$ cat config.mk
export PLATFORM = ihp-sg13g2
export DESIGN_NAME = load_store_unit
export DESIGN_NICKNAME = d
export VERILOG_FILES = /design/src/rtl/load_store_unit.sv
export SDC_FILE = /design/constraint.sdc
export NUM_CORES = 1
export LEC_CHECK = 0
export BUFFER_PORTS_ARGS = -buffer_cell sg13g2_buf_4
export CORE_MARGIN = 20
export CORE_UTILIZATION = 59
export DETAILED_ROUTE_END_ITERATION = 12
export HOLD_SLACK_MARGIN = 0.08
export PLACE_DENSITY = 0.85
export REMOVE_ABC_BUFFERS = 1
export SLEW_MARGIN = 20
export SYNTH_ARGS = -nofsm -noshare
export SYNTH_HDL_FRONTEND = slang
export SYNTH_SLANG_ARGS = --single-unit
$ cat constraint.sdc
create_clock -name clk -period 2.7 [get_ports clk]
set_input_delay 0.27 -clock clk [delete_from_list [all_inputs] [get_ports clk]]
set_output_delay 0.27 -clock clk [all_outputs]
set_load 0.01 [all_outputs]
$ cat src/rtl/load_store_unit.sv
// load_store_unit
//   Multi-cycle RV32I load/store initiator in front of a word-addressed data
//   memory. Accepts one request at a time. Byte and halfword stores become a
//   read-modify-write of the containing word. Load data comes back sign- or
//   zero-extended. Illegal funct3 codes (and, optionally, misaligned
//   addresses) complete as faults and never touch memory.
//
//   Optional feature: define LSU_ALIGN_CHECK_EN to make misaligned halfword
//   and word accesses fault. Without it, halfword accesses use lane addr[1]
//   and word accesses ignore addr[1:0].
//
//   Ports
//     clk, rst                      clock, synchronous active-high reset
//     req_valid/req_ready           request handshake
//     req_store, req_funct3,
//     req_addr, req_wdata           request fields, latched at handshake
//     resp_valid                    one-cycle completion pulse
//     resp_rdata, resp_fault        registered response, held until next request
//     mem_read, mem_write,
//     mem_addr, mem_wdata           word memory request (addr word-aligned)
//     mem_rdata                     combinational read data
module load_store_unit (
   input  logic        clk,
   input  logic        rst,
   input  logic        req_valid,
   output logic        req_ready,
   input  logic        req_store,
   input  logic [2:0]  req_funct3,
   input  logic [31:0] req_addr,
   input  logic [31:0] req_wdata,
   output logic        resp_valid,
   output logic [31:0] resp_rdata,
   output logic        resp_fault,
   output logic        mem_read,
   output logic        mem_write,
   output logic [31:0] mem_addr,
   output logic [31:0] mem_wdata,
   input  logic [31:0] mem_rdata
);

   typedef enum logic [1:0] {IDLE, RD, WR, RESP} state_t;

   state_t      state_q, state_d;
   logic        store_q, store_d;
   logic [2:0]  funct3_q, funct3_d;
   logic [31:0] addr_q, addr_d;
   logic [31:0] wdata_q, wdata_d;
   logic [31:0] word_q, word_d;
   logic [31:0] resp_rdata_q, resp_rdata_d;
   logic        resp_fault_q, resp_fault_d;

   logic handshake;
   logic req_fault;

   // Sign/zero-extend the addressed lane of a memory word.
   function automatic logic [31:0] load_extract(input logic [2:0] f3,
                                                input logic [1:0] a,
                                                input logic [31:0] w);
      logic [7:0]  b;
      logic [15:0] h;
      b = w[8*a +: 8];
      h = a[1] ? w[31:16] : w[15:0];
      case (f3)
         3'b000:  return {{24{b[7]}}, b};
         3'b001:  return {{16{h[15]}}, h};
         3'b100:  return {24'd0, b};
         3'b101:  return {16'd0, h};
         default: return w;
      endcase
   endfunction

   // Full write word: SW passes data, SB/SH splice into the captured word.
   function automatic logic [31:0] store_merge(input logic [1:0] sz,
                                               input logic [1:0] a,
                                               input logic [31:0] w,
                                               input logic [31:0] d);
      logic [31:0] m;
      m = w;
      case (sz)
         2'b00:   m[8*a +: 8] = d[7:0];
         2'b01:   if (a[1]) m[31:16] = d[15:0]; else m[15:0] = d[15:0];
         default: m = d;
      endcase
      return m;
   endfunction

   // Fault classification on the live request fields (used at handshake).
   always_comb begin
      req_fault = 1'b0;
      if (req_store)
         req_fault = req_funct3[2] | (req_funct3[1:0] == 2'b11);
      else
         req_fault = (req_funct3 == 3'b011) | (req_funct3[2:1] == 2'b11);
`ifdef LSU_ALIGN_CHECK_EN
      if (req_funct3[1:0] == 2'b01 && req_addr[0])
         req_fault = 1'b1;
      if (req_funct3[1:0] == 2'b10 && req_addr[1:0] != 2'b00)
         req_fault = 1'b1;
`endif
   end

   assign handshake = req_valid & req_ready;

   // State register
   always_ff @(posedge clk) begin
      state_q      <= state_d;
      store_q      <= store_d;
      funct3_q     <= funct3_d;
      addr_q       <= addr_d;
      wdata_q      <= wdata_d;
      word_q       <= word_d;
      resp_rdata_q <= resp_rdata_d;
      resp_fault_q <= resp_fault_d;
   end

   // Next-state and datapath
   always_comb begin
      state_d      = state_q;
      store_d      = store_q;
      funct3_d     = funct3_q;
      addr_d       = addr_q;
      wdata_d      = wdata_q;
      word_d       = word_q;
      resp_rdata_d = resp_rdata_q;
      resp_fault_d = resp_fault_q;
      case (state_q)
         IDLE: if (handshake) begin
            store_d      = req_store;
            funct3_d     = req_funct3;
            addr_d       = req_addr;
            wdata_d      = req_wdata;
            resp_rdata_d = 32'd0;
            resp_fault_d = req_fault;
            if (req_fault)
               state_d = RESP;
            else if (req_store && req_funct3[1:0] == 2'b10)
               state_d = WR;          // SW needs no read
            else
               state_d = RD;
         end
         RD: begin
            word_d = mem_rdata;
            if (store_q)
               state_d = WR;
            else begin
               resp_rdata_d = load_extract(funct3_q, addr_q[1:0], mem_rdata);
               state_d      = RESP;
            end
         end
         WR:      state_d = RESP;
         default: state_d = IDLE;
      endcase
      if (rst) begin
         state_d      = IDLE;
         store_d      = 1'b0;
         funct3_d     = 3'd0;
         addr_d       = 32'd0;
         wdata_d      = 32'd0;
         word_d       = 32'd0;
         resp_rdata_d = 32'd0;
         resp_fault_d = 1'b0;
      end
   end

   // Outputs; memory enables are gated by rst so an abort never lands a write.
   always_comb begin
      req_ready  = (state_q == IDLE) & ~rst;
      resp_valid = (state_q == RESP) & ~rst;
      mem_read   = (state_q == RD) & ~rst;
      mem_write  = (state_q == WR) & ~rst;
      mem_addr   = 32'd0;
      mem_wdata  = 32'd0;
      if (mem_read | mem_write)
         mem_addr = {addr_q[31:2], 2'b00};
      if (mem_write)
         mem_wdata = store_merge(funct3_q[1:0], addr_q[1:0], word_q, wdata_q);
   end

   assign resp_rdata = resp_rdata_q;
   assign resp_fault = resp_fault_q;

endmodule

# Word-level counts from Yosys, hierarchy flattened
# Cells that the tools add are included.
[totals]
word_cells = 58
inputBits = 103
output_inout_bits = 101
register_bits = 135
[op_classes]
shifts = 3
add_sub_neg = 1
bitwise = 9
n_reduce_logical = 7
n_mux = 17
n_eq_ne = 13
[ops]
columns = ["operator", "count"]
rows = [
  ["2-to-1 mux 32 bit", 4],
  ["one-hot mux 32 bit (2 select lines)", 2],
  ["one-hot mux 32 bit (4 select lines)", 1],
  ["2-to-1 mux 16 bit", 3],
  ["negation 5 -> 34 bit", 1],
  ["variable shift 8 x 34 -> 32 bit, first input constant", 1],
  ["indexed part select 8 x 34 -> 32 bit", 1],
  ["bitwise mux 32 bit", 1],
  ["indexed part select 32 x 6 -> 8 bit", 1],
  ["equality test 2 bit, second input constant", 5],
  ["equality test 3 bit, second input constant", 2],
  ["2-to-1 mux 2 bit", 3],
  ["one-hot mux 2 bit (3 select lines)", 1],
  ["bitwise AND 1 bit", 5],
  ["equality test 2 x 1 -> 1 bit, second input constant", 2],
  ["zero test 2 bit", 2],
  ["inequality test 2 bit, second input constant", 2],
  ["equality test 3 x 1 -> 1 bit, second input constant", 1],
  ["equality test 3 x 2 -> 1 bit, second input constant", 1],
  ["zero test 3 bit", 1],
  ["OR 1 bit", 3],
  ["AND reduction 3 bit", 1],
  ["2-to-1 mux 1 bit", 2],
  ["AND reduction 2 bit", 1],
  ["other kinds (3)", 3],
]

# Depth between registers and ports, before layout
# Gate-level depths: netlist of run 1.
[depth]
word_depth = 6
mapped_depth = 9

# Worst setup path before layout of run 1
# OpenSTA, ideal clock, no wires.
[synth_timing]
path_type = "input to register"
startpoint = "input rst"
endpoint = "register addr_q[0]"
setup_slack_ns = 1.517
t_arrival_ns = 1.062
t_required_ns = 2.578
setup_time_ns = 0.122
path_stages = 8
cell_sequence = "buf_8 -> nor3_1 -> and2_1 -> buf_2 -> buf_8 -> buf_8 -> buf_8 -> o21ai_1"
[synth_via]
elab_chain_cells = 4
[synth_rtl]
columns = ["item", "line_no", "source"]
rows = [
  ["start: declaration", "24", "input logic rst,"],
  ["inverter 1 bit", "167", "req_ready = (state_q == IDLE) & ~rst;"],
  ["bitwise AND 1 bit", "167", ""],
  ["via req_ready", "26", "output logic req_ready,"],
  ["bitwise AND 1 bit", "102", "assign handshake = req_valid & req_ready;"],
  ["AND reduction 2 bit (no source line)", "--", ""],
  ["end signal: assignment", "109", "addr_q <= addr_d;"],
  ["end: declaration", "46", "logic [31:0] addr_q, addr_d;"],
]
# The timed path passes the listed nets, and every way through them passes these cells.
# A chain may end at the register's enable or synchronous reset.

# Final worst setup path of run 1
[layout_timing]
startpoint = "register state_q[1]"
endpoint = "output mem_addr[3]"
[layout_via]
elab_chain_cells = 4
elab_cells_between_ends = 6
cone_classes = "eq/ne (2); mux (1); bitwise (3)"
[layout_rtl]
columns = ["item", "line_no", "source"]
rows = [
  ["start: declaration", "43", "state_t state_q, state_d;"],
  ["start signal: assignment", "106", "state_q <= state_d;"],
  ["equality test 2 x 1 -> 1 bit / equality test 2 bit (equally long branches)", "169, 170", ""],
  ["bitwise AND 1 bit (on tied branches)", "169, 170", ""],
  ["OR 1 bit *", "173", "if (mem_read | mem_write)"],
  ["2-to-1 mux 32 bit *", "173", ""],
  ["end: declaration", "36", "output logic [31:0] mem_addr,"],
]
# Mark *: on every way between the ends. The rest lies on a longest branch, timed or not.

==> results of run 1 <==
[synthesized netlist by cell type (all sizes together)]
master,count
nor2,19
or3,8
nand3,17
buf,79
a221oi,11
nor2b,6
tielo,1
tiehi,1
nand2,189
and3,2
a22oi,41
nor4,1
mux2,10
a21o,14
dfrbpq,135
nor3,16
o21ai,91
inv,14
and2,39
or2,2
nand2b,68
a21oi,90
[power groups by stage]
stage               combinational (mW)  sequential [mW]  clock [mW]
detailed placement               0.625             3.02           0
global route                     0.797             3.01        2.64
global placement                 0.613             3.01           0
finish                           0.740             3.00        2.55
floorplan                        0.285             3.01           0
CTS                              0.702             3.00        2.51
[per-stage QoR]
| step | power, mW | hold WS, ps | cell area [sq um] | std cells | utilization |
|---|---|---|---|---|---|
| floorplan | 3.30 | 271 | 13300 | 910 | - |
| global placement | 3.62 | 278 | 16900 | 1206 | 0.787 |
| detailed placement | 3.64 | 280 | 16900 | 1206 | 0.787 |
| CTS | 6.21 | 81.0 | 19600 | 1333 | 0.913 |
| global route | 6.46 | 87.9 | 19600 | 1333 | 0.913 |
| finish | 6.30 | 91.7 | 19600 | 1333 | 0.913 |
[metal layers]
metal   vias up  GRT usage  share of wire
Metal2     3864      0.401           0.50
Metal3      600      0.218           0.41
Metal5        -          0        0.00069
Metal4        4     0.0211          0.096
Metal1     3816          -              -
[critical path, cell delays in order, from the launching register on]
cell      delay, ps
dfrbpq_1        260
nand2b_2        200
buf_1           150
a21oi_1         250
buf_1           200
buf_1           170
and2_1          130
buf_4           100
[registers in the layout, indices dropped and copies added (netlist names)]
| register | cells |
|---|---|
| word_q | 32 |
| resp_rdata | 32 |
| resp_fault | 1 |
| addr_q | 32 |
| funct3_q | 3 |
| store_q | 1 |
| state_q | 2 |
| wdata_q | 32 |
[worst max path at each step]
stage          depth (start not counted)  slack [ps]        endpoint       start
6_report                               7         580     mem_addr[3]  state_q[1]
3_5_place_dp                           8         970     mem_addr[3]         rst
4_1_cts                                7         630    mem_wdata[6]   addr_q[0]
3_3_place_gp                           8        1020   mem_wdata[25]         rst
5_1_grt                                7         440     mem_addr[3]  state_q[1]
2_1_floorplan                          5         -60  resp_rdata[16]         rst
[final cells by class]
cell class,count,area [sq um],share of cell area
clock buffers,49,1500,0.0766
clock inverters,7,38.1,0.00194
inverters,14,76.2,0.00388
multi-input cells,624,5640,0.287
flip-flops and latches,135,6610,0.337
tie cells,137,994,0.0506
repair buffers,367,4770,0.243
[cells by family after synthesis]
family                 share of synthesized area
flip-flops                                 0.498
AO/OA/AOI/OAI                              0.183
AND/OR/NAND/NOR                            0.228
buffers and inverters                     0.0761
multiplexers                              0.0137
other                                    0.00109
==> qor.txt, run 1 <==
CP Capture Type: output pin
Sink Count: 135
Hold Crit Class: input port to register
postcts setup bufs: 0
Metal4 WL post-DR: 4.00 mm
WL Metal2: 20.8 mm
min-delay src: mem_rdata[5]
Clock transition at path regs: 30 ps
Max Root-Sink Buffers: 3
H-tree Lvls: 5
largest net degree at the start of global routing: 17
crit path max fanout: 8
TritonCTS buffer count: 49
hold path cells: 3
R2R Path End: wdata_q[22]
max-fanout violation count: 1
most frequent cells in the layout: buf_4, nand2_1, dfrbpq_1, tiehi, buf_1
crit path DAT: 1850 ps
setup TNS: 0 ps
Std-Cell Rows: 38
Net Switching: 1.27 mW
worst reg2reg setup slack: 920 ps
commonest non-fill, non-tap cell in the layout: buf_4
fin nets: 1,431
RSZ-0062 raised after global routing: no
Area Overhead vs Synth: 47.8%
Die X: 190 microns
Post-CTS Resized: 0
sequential fraction of design power: 0.477
Clock power frac: 0.405
CTS Hold Bufs: 71
Port Buf Inserts: 201
WP data required: 2430 ps
chip height: 190 microns
Die Footprint: 0.0361 sq mm
setup ws final: 581 ps
failing checks: max-fanout violations
DP HPWL: 27.4 mm
GRT overflow: 0
DR vias: 8,284
Syn. warnings: 1
max-cap viol count: 0
first-pass GRT wire length: 62.5 mm
Sw Ratio: 0.202
fill count: 593
Clock Skew: 9.98 ps
Yosys cell types: 29
post-layout minimum cycle time: 2120 ps
Setup WS pre-CTS: 975 ps
reg2reg start: state_q[1]
mapped cell area: 0.0133 sq mm
Comb pwr share: 0.118
synthesized area per cell: 15.6 sq um
WL/cell: 31.4 microns
cell taking the most area after synthesis: dfrbpq_1
core area: 0.0215 sq mm
pwr dens: 321 mW/mm^2
TritonRoute pass-1 iters: 5
CTS tree: built
leakage: 323 nW
Worst Hold Path EP: word_q[5]
Yosys reg bits: 135
P_int: 5.02 mW
initial DRC count: 851
ranking of synthesized cells by area: dfrbpq_1, nand2_1, o21ai_1
diode count: 0
antenna violations before repair: 0
Detail Route Metal3 WL: 17.0 mm
final setup fails: 0
root buf cell: buf_8
global placement routability congestion: 0.594
critical path launch point type: register
worst skew pair latency: 370 ps
sequential fraction of the synthesis area: 0.498
Slew Viols, Final: 0
Remaining DRCs: 0
Max VDD drop: 14.6 mV
io pins: 204
Max Fclk: 0.472 GHz
Tapcells: 0
share of the synthesized area in the top cell type: 0.498
vias in the first global route: 8,249
total routed wirelength: 41.8 mm
status: complete, but fails checks
Final period util: 0.785
final hold vios: 0
Slew HR: 0.847
Syn Inst Count: 854
Worst Tran Pin Value: 383 ps
post-route ant nets: 0
initial core utilization: 0.617
Setup Crit Path Kind: register to output pin
Worst Reg-to-Reg Cells: 8
vias per std cell: 6.21
GRT Resource Usage Total: 0.154
layout cell share with drive strength beyond 1: 0.194
(Power assumes the default switching activity.)
==> run 2: changes to the inputs <==
--- a/config.mk
+++ b/config.mk
@@ -7,10 +7,10 @@
 export LEC_CHECK = 0
 export BUFFER_PORTS_ARGS = -buffer_cell sg13g2_buf_4
 export CORE_MARGIN = 20
-export CORE_UTILIZATION = 59
+export CORE_UTILIZATION = 54
 export DETAILED_ROUTE_END_ITERATION = 12
 export HOLD_SLACK_MARGIN = 0.08
-export PLACE_DENSITY = 0.85
+export PLACE_DENSITY = 0.79
 export REMOVE_ABC_BUFFERS = 1
 export SLEW_MARGIN = 20
 export SYNTH_ARGS = -nofsm -noshare
==> constraint.sdc (replaced) <==
create_clock -name clk -period 2.15 [get_ports clk]
set_input_delay 0.215 -clock clk [delete_from_list [all_inputs] [get_ports clk]]
set_output_delay 0.215 -clock clk [all_outputs]
set_load 0.01 [all_outputs]
==> run 2 against run 1 <==
The run still ends with max-fanout violations unresolved. Core utilization down 6.1 points. Via count down 3.3%. Largest cell class unchanged. Critical path depth up 2. Sequential share of layout area down 0.87 points. Largest power group unchanged. Non-clock buffer count up 34. Highest routed layer unchanged. Setup slack worse by 400 ps.
==> qor.txt, run 2 (synthesized netlist as in run 1, its figures left out) <==
vias in the first global route: 8,060 (was 8,249)
WP data required: 1930 ps (was 2430 ps)
CP Capture Type: output pin (unchanged)
Slew HR: 0.841 (was 0.847)
leakage: 418 nW (was 323 nW)
max-fanout violation count: 1 (unchanged)
Setup Crit Path Kind: register to output pin (unchanged)
root buf cell: buf_8 (unchanged)
setup ws final: 178 ps (was 581 ps)
Port Buf Inserts: 201 (unchanged)
antenna violations before repair: 0 (unchanged)
pwr dens: 391 mW/mm^2 (was 321 mW/mm^2)
fin nets: 1,465 (was 1,431)
Max VDD drop: 12.7 mV (was 14.6 mV)
io pins: 204 (unchanged)
Remaining DRCs: 0 (unchanged)
chip height: 197 microns (was 190 microns)
final hold vios: 0 (unchanged)
layout cell share with drive strength beyond 1: 0.189 (was 0.194)
Multi-input gate area: 0.00564 sq mm (unchanged)
Max Root-Sink Buffers: 3 (unchanged)
vias per std cell: 5.86 (was 6.21)
max-cap viol count: 0 (unchanged)
crit path DAT: 1760 ps (was 1850 ps)
diode count: 0 (unchanged)
Metal4 Use GR: 0.00595 (was 0.0211)
most frequent cells in the layout: buf_4, nand2_1, dfrbpq_1, tiehi, dlygate4sd3_1 (was buf_4, nand2_1, dfrbpq_1, tiehi, buf_1)
postcts setup bufs: 0 (unchanged)
first-pass GRT wire length: 58.8 mm (was 62.5 mm)
Worst Tran Pin Value: 398 ps (was 383 ps)
DP HPWL: 28.1 mm (was 27.4 mm)
Tapcells: 0 (unchanged)
CTS tree: built (unchanged)
global route hottest layer: Metal2 (unchanged)
Post-DP Area: 0.0170 sq mm (was 0.0169 sq mm)
Die Footprint: 0.0387 sq mm (was 0.0361 sq mm)
core area: 0.0237 sq mm (was 0.0215 sq mm)
RSZ-0062 raised after global routing: no (unchanged)
Reg area: 0.00661 sq mm (unchanged)
initial core utilization: 0.561 (was 0.617)
TritonCTS buffer count: 49 (unchanged)
initial DRC count: 523 (was 851)
crit path max fanout: 8 (unchanged)
Slew Viols, Final: 0 (unchanged)
GRT overflow: 0 (unchanged)
post-route ant nets: 0 (unchanged)
largest net degree at the start of global routing: 17 (unchanged)
total routed wirelength: 39.2 mm (was 41.8 mm)
grt Metal2 use: 0.344 (was 0.401)
WHS: 123 ps (was 91.7 ps)
commonest non-fill, non-tap cell in the layout: buf_4 (unchanged)
DR vias: 8,012 (was 8,284)
final instance area: 0.0202 sq mm (was 0.0196 sq mm)
failing checks: max-fanout violations (unchanged)
Area Overhead vs Synth: 51.8% (was 47.8%)
worst skew pair latency: 370 ps (about the same)
critical path launch point type: register (unchanged)
global placement routability congestion: 0.596 (was 0.594)
status: complete, but fails checks (unchanged)
GRT Resource Usage Total: 0.133 (was 0.154)
Hold Crit Class: input port to register (unchanged)
post-layout minimum cycle time: 1970 ps
Sink Count: 135 (unchanged)
final setup fails: 0 (unchanged)
power after layout: 7.88 mW (was 6.30 mW)
Setup WS pre-CTS: 558 ps (was 975 ps)
Clock Skew: 5.78 ps (was 9.98 ps)
TritonRoute pass-1 iters: 5 (unchanged)
WL/cell: 28.7 microns (was 31.4 microns)
Die X: 197 microns (was 190 microns)
Final period util: 0.917
Metal3 Usage GRT: 0.201 (was 0.218)
Std-Cell Rows: 40 (was 38)
H-tree Lvls: 5 (unchanged)
fill count: 817 (was 593)
Clock transition at path regs: 20 ps (was 30 ps)
Max Fclk: 0.507 GHz
[run 2: cell types whose count changed in the layout (fill, tap and decap cells not counted)]
cell	delta
dlygate4sd3_1	+30
buf_1	+3
buf_2	+1
[run 2: path summary, 6_finish.rpt]
check        slack (ps)        endpoint           start  depth (start not counted)
max                 180   mem_wdata[21]     funct3_q[0]                          9
min                 120         store_q       req_valid                          4
max reg2reg         520      addr_q[21]      state_q[0]                          7
min reg2reg         290  resp_rdata[15]  resp_rdata[15]                          2
[run 2: critical path, stage by stage, from the launching register on]
cell	delay (ps)
dfrbpq_1	230
buf_1	140
nand2b_1	150
buf_1	190
buf_1	200
nand3_1	130
a21oi_1	120
a21oi_1	60
nor2_1	70
buf_4	110
[run 2: stage by stage]
| step | instances | util | TNS [ps] |
|---|---|---|---|
| after global routing | 1367 | 0.852 | 0 |
| after floorplan | 910 | - | -23780 |
| after CTS | 1367 | 0.852 | 0 |
| final | 1367 | 0.852 | 0 |
| after detailed placement | 1210 | 0.717 | 0 |
| after global placement | 1210 | 0.717 | 0 |
[run 2: cell type report]
| class | count | area share |
|---|---|---|
| Clock buffer | 49 | 0.0746 |
| Multi-Input combinational cell | 624 | 0.280 |
| Clock inverter | 7 | 0.00189 |
| Timing Repair Buffer | 401 | 0.262 |
| Inverter | 14 | 0.00378 |
| Tie cell | 137 | 0.0493 |
| Sequential cell | 135 | 0.328 |
[run 2: repair_timing]
action / in CTS / in global routing
resized for setup: 0 / 0
hold buffers: 101 / 0
endpoints found under the hold margin: 111 / 0
[run 2: power breakdown]
group / switching [mW] / internal (mW)
sequential: 0.0974 / 3.67
combinational: 0.497 / 0.454
clock: 0.943 / 2.21
[run 2: metal layers]
metal / wire [microns] / part of all wire
Metal5: 8 / 0.00020
Metal3: 16800 / 0.43
Metal4: 2720 / 0.069
Metal2: 19700 / 0.50
==> run 3: changes to the inputs <==
--- a/config.mk
+++ b/config.mk
@@ -5,12 +5,13 @@
 export SDC_FILE = /design/constraint.sdc
 export NUM_CORES = 1
 export LEC_CHECK = 0
+export ABC_AREA = 1
 export BUFFER_PORTS_ARGS = -buffer_cell sg13g2_buf_4
-export CORE_MARGIN = 20
-export CORE_UTILIZATION = 54
+export CORE_MARGIN = 30
+export CORE_UTILIZATION = 55
 export DETAILED_ROUTE_END_ITERATION = 12
 export HOLD_SLACK_MARGIN = 0.08
-export PLACE_DENSITY = 0.79
+export PLACE_DENSITY = 0.8
 export REMOVE_ABC_BUFFERS = 1
 export SLEW_MARGIN = 20
 export SYNTH_ARGS = -nofsm -noshare
==> run 3 against run 2 <==
The run still ends with max-fanout violations unresolved. Final area is 1.5% higher. Clock skew is 0.96 ps lower. Maximum frequency decreased by 1.7%. First-iteration DRC count is 7.8% higher. Non-clock buffer count did not move. Cell count up 6.0%. Via count rose by 3.2%. Global-route usage shrank 2.0 points. Highest routed layer unchanged.
==> qor.txt, run 3 <==
status: complete, but fails checks (unchanged)
failing checks: max-fanout violations (unchanged)
RSZ-0062 raised after global routing: yes (was no)
ranking of synthesized cells by area: dfrbpq_1, o21ai_1, a21oi_1 (was dfrbpq_1, nand2_1, o21ai_1)
post-route ant nets: 0 (unchanged)
chip height: 216 microns (was 197 microns)
cell family with most CP delay: buffers and inverters (unchanged)
Area Overhead vs Synth: 52.3% (was 51.8%)
DR vias: 8,271 (was 8,012)
Worst Reg-to-Reg Cells: 11 (was 7)
Slew HR: 0.854 (was 0.841)
Yosys reg bits: 135 (unchanged)
Max VDD drop: 9.54 mV (was 12.7 mV)
R2R Path End: resp_rdata[24] (was addr_q[21])
Reg area: 0.00661 sq mm (unchanged)
cell taking the most area after synthesis: dfrbpq_1 (unchanged)
final hold vios: 0 (unchanged)
Hold Crit Class: input port to register (unchanged)
Die Footprint: 0.0468 sq mm (was 0.0387 sq mm)
share of the synthesized area in the top cell type: 0.492 (was 0.498)
Util after Layout: 0.846 (was 0.852)
mapped cell area: 0.0134 sq mm (was 0.0133 sq mm)
antenna violations before repair: 0 (unchanged)
io pins: 204 (unchanged)
Slew Viols, Final: 0 (unchanged)
first-pass GRT wire length: 61.1 mm (was 58.8 mm)
Worst Tran Pin Value: 367 ps (was 398 ps)
Tapcells: 0 (unchanged)
DP HPWL: 30.1 mm (was 28.1 mm)
Clock transition at path regs: 20 ps (about the same)
Most used DFF post-synth: dfrbpq_1 (unchanged)
CP Capture Type: output pin (unchanged)
fill count: 889 (was 817)
crit path DAT: 1790 ps (was 1760 ps)
Clock Skew: 4.82 ps (was 5.78 ps)
diode count: 0 (unchanged)
crit path max fanout: 8 (unchanged)
final setup fails: 0 (unchanged)
vias per std cell: 5.71 (was 5.86)
CTS tree: built (unchanged)
WP data required: 1930 ps (about the same)
initial DRC count: 564 (was 523)
Port Buf Inserts: 201 (unchanged)
Max Fclk: 0.499 GHz (was 0.507 GHz)
Setup Crit Path Kind: register to output pin (unchanged)
critical path launch point type: register (unchanged)
H-tree Lvls: 5 (unchanged)
post-layout minimum cycle time: 2010 ps (was 1970 ps)
setup ws final: 145 ps (was 178 ps)
synthesized area per cell: 14.4 sq um (was 15.6 sq um)
leakage: 429 nW (was 418 nW)
Post-Layout Cell Count: 1,449 (was 1,367)
TritonRoute pass-1 iters: 5 (unchanged)
root buf cell: buf_8 (unchanged)
most frequent cells in the layout: buf_4, o21ai_1, nand2_1 (was buf_4, nand2_1, dfrbpq_1, tiehi, dlygate4sd3_1)
max-cap viol count: 0 (unchanged)
placed cell count: 1,294 (was 1,210)
cell count along the critical path: 7 (was 9)
Syn. warnings: 1 (unchanged)
cell chain of the critical path: inv_1 -> nor3_1 -> inv_1 -> buf_1 -> buf_1 -> a21oi_1 -> buf_4 (was buf_1 -> nand2b_1 -> buf_1 -> buf_1 -> nand3_1 -> a21oi_1 -> a21oi_1 -> nor2_1 -> buf_4)
Remaining DRCs: 0 (unchanged)
worst reg2reg setup slack: 580 ps (was 520 ps)
Slowest Stage Delay on Critical Path: 250 ps (was 230 ps)
pwr dens: 418 mW/mm^2 (was 391 mW/mm^2)
total routed wirelength: 40.9 mm (was 39.2 mm)
Die X: 216 microns (was 197 microns)
core area: 0.0242 sq mm (was 0.0237 sq mm)
layout cell share with drive strength beyond 1: 0.203 (was 0.189)
Final period util: 0.933 (was 0.917)
Setup WS pre-CTS: 491 ps (was 558 ps)
TritonCTS buffer count: 49 (unchanged)
Multi-input gate area: 0.00536 sq mm (was 0.00564 sq mm)
Yosys cell types: 26 (was 29)
crit path buf inv count: 5 (was 4)
largest net degree at the start of global routing: 17 (unchanged)
commonest non-fill, non-tap cell in the layout: buf_4 (unchanged)
vias in the first global route: 8,330 (was 8,060)
global placement routability congestion: 0.580 (was 0.596)
sequential fraction of the synthesis area: 0.492 (was 0.498)
worst skew pair latency: 370 ps (about the same)
GRT overflow: 0 (unchanged)
top post-synthesis cells by count: o21ai_1, nand2_1, dfrbpq_1 (was nand2_1, dfrbpq_1, o21ai_1)
Sink Count: 135 (unchanged)
Critical-path top delay cell: nor3_1 (was dfrbpq_1)
Worst Setup EP: mem_wdata[14] (was mem_wdata[21])
WL/cell: 28.2 microns (was 28.7 microns)
fin nets: 1,547 (was 1,465)
Syn Inst Count: 932 (was 854)
max-fanout violation count: 1 (unchanged)
reg2reg start: addr_q[1] (was state_q[0])
beginning of the critical path: state_q[1] (was funct3_q[0])
Std-Cell Rows: 41 (was 40)
initial core utilization: 0.555 (was 0.561)
GRT Resource Usage Total: 0.113 (was 0.133)
most frequent cell after synthesis: o21ai_1 (was nand2_1)
Max Root-Sink Buffers: 3 (unchanged)
[run 3: where the power goes]
group / internal, mW / switching [mW]
clock: 2.21 / 0.923
combinational: 0.605 / 0.808
sequential: 3.86 / 0.152
total: 6.67 / 1.88
[run 3: cell families after synthesis]
family | count (synthesis) | share of synthesized area
other | 2 | 0.00108
DFF | 135 | 0.492
and+or+nand+nor | 307 | 0.190
AOI/OAI and AO/OA | 293 | 0.209
buffers and inverters | 195 | 0.108
[run 3: cell type report]
type / count / share of cell area
sequential: 135 / 0.323
multi-input combinational: 600 / 0.262
timing repair buffer: 401 / 0.257
clock buffer: 49 / 0.0735
tie: 137 / 0.0486
inverter: 120 / 0.0335
clock inverter: 7 / 0.00186
[run 3: worst min path at each step]
stage                  startpoint             end  slack [ps]  depth (start not counted)
floorplan                     rst  resp_rdata[20]         260                          1
global placement       addr_q[21]      addr_q[21]         280                          2
detailed placement     addr_q[16]      addr_q[16]         290                          2
CTS                 mem_rdata[16]      word_q[16]          80                          3
global route        mem_rdata[28]      word_q[28]          80                          3
finish              mem_rdata[16]      word_q[16]          90                          3
[run 3: layer usage]
metal	wire length, microns	track usage	up-vias
Metal3	17800	0.178	372
Metal2	20500	0.283	3797
Metal1	-	-	4099
Metal4	2570	0.00486	3
Metal5	32	0	-
[run 3: tightest hold or removal path, cell delays in order]
cell and delay (ps):
buf_4 60, inv_1 70, a21oi_1 70
[run 3: repair_timing]
| item | in CTS | in global routing |
|---|---|---|
| setup buffers | 0 | 3 |
| endpoints found under the setup margin | 0 | 9 |
| gates resized for setup | 0 | 1 |
| hold buffers | 96 | 0 |
| hold endpoints to repair | 96 | 0 |
[run 3: through the flow]
step / instance area (sq um) / power (mW) / hold slack [ps] / TNS, ps
after floorplan: 13700 / 4.68 / 265 / -78490
after global placement: 17300 / 5.23 / 280 / 0
after detailed placement: 17300 / 5.26 / 285 / 0
after CTS: 20400 / 8.52 / 82.0 / 0
after global routing: 20500 / 8.86 / 83.4 / -30.1
final: 20500 / 8.56 / 93.0 / 0
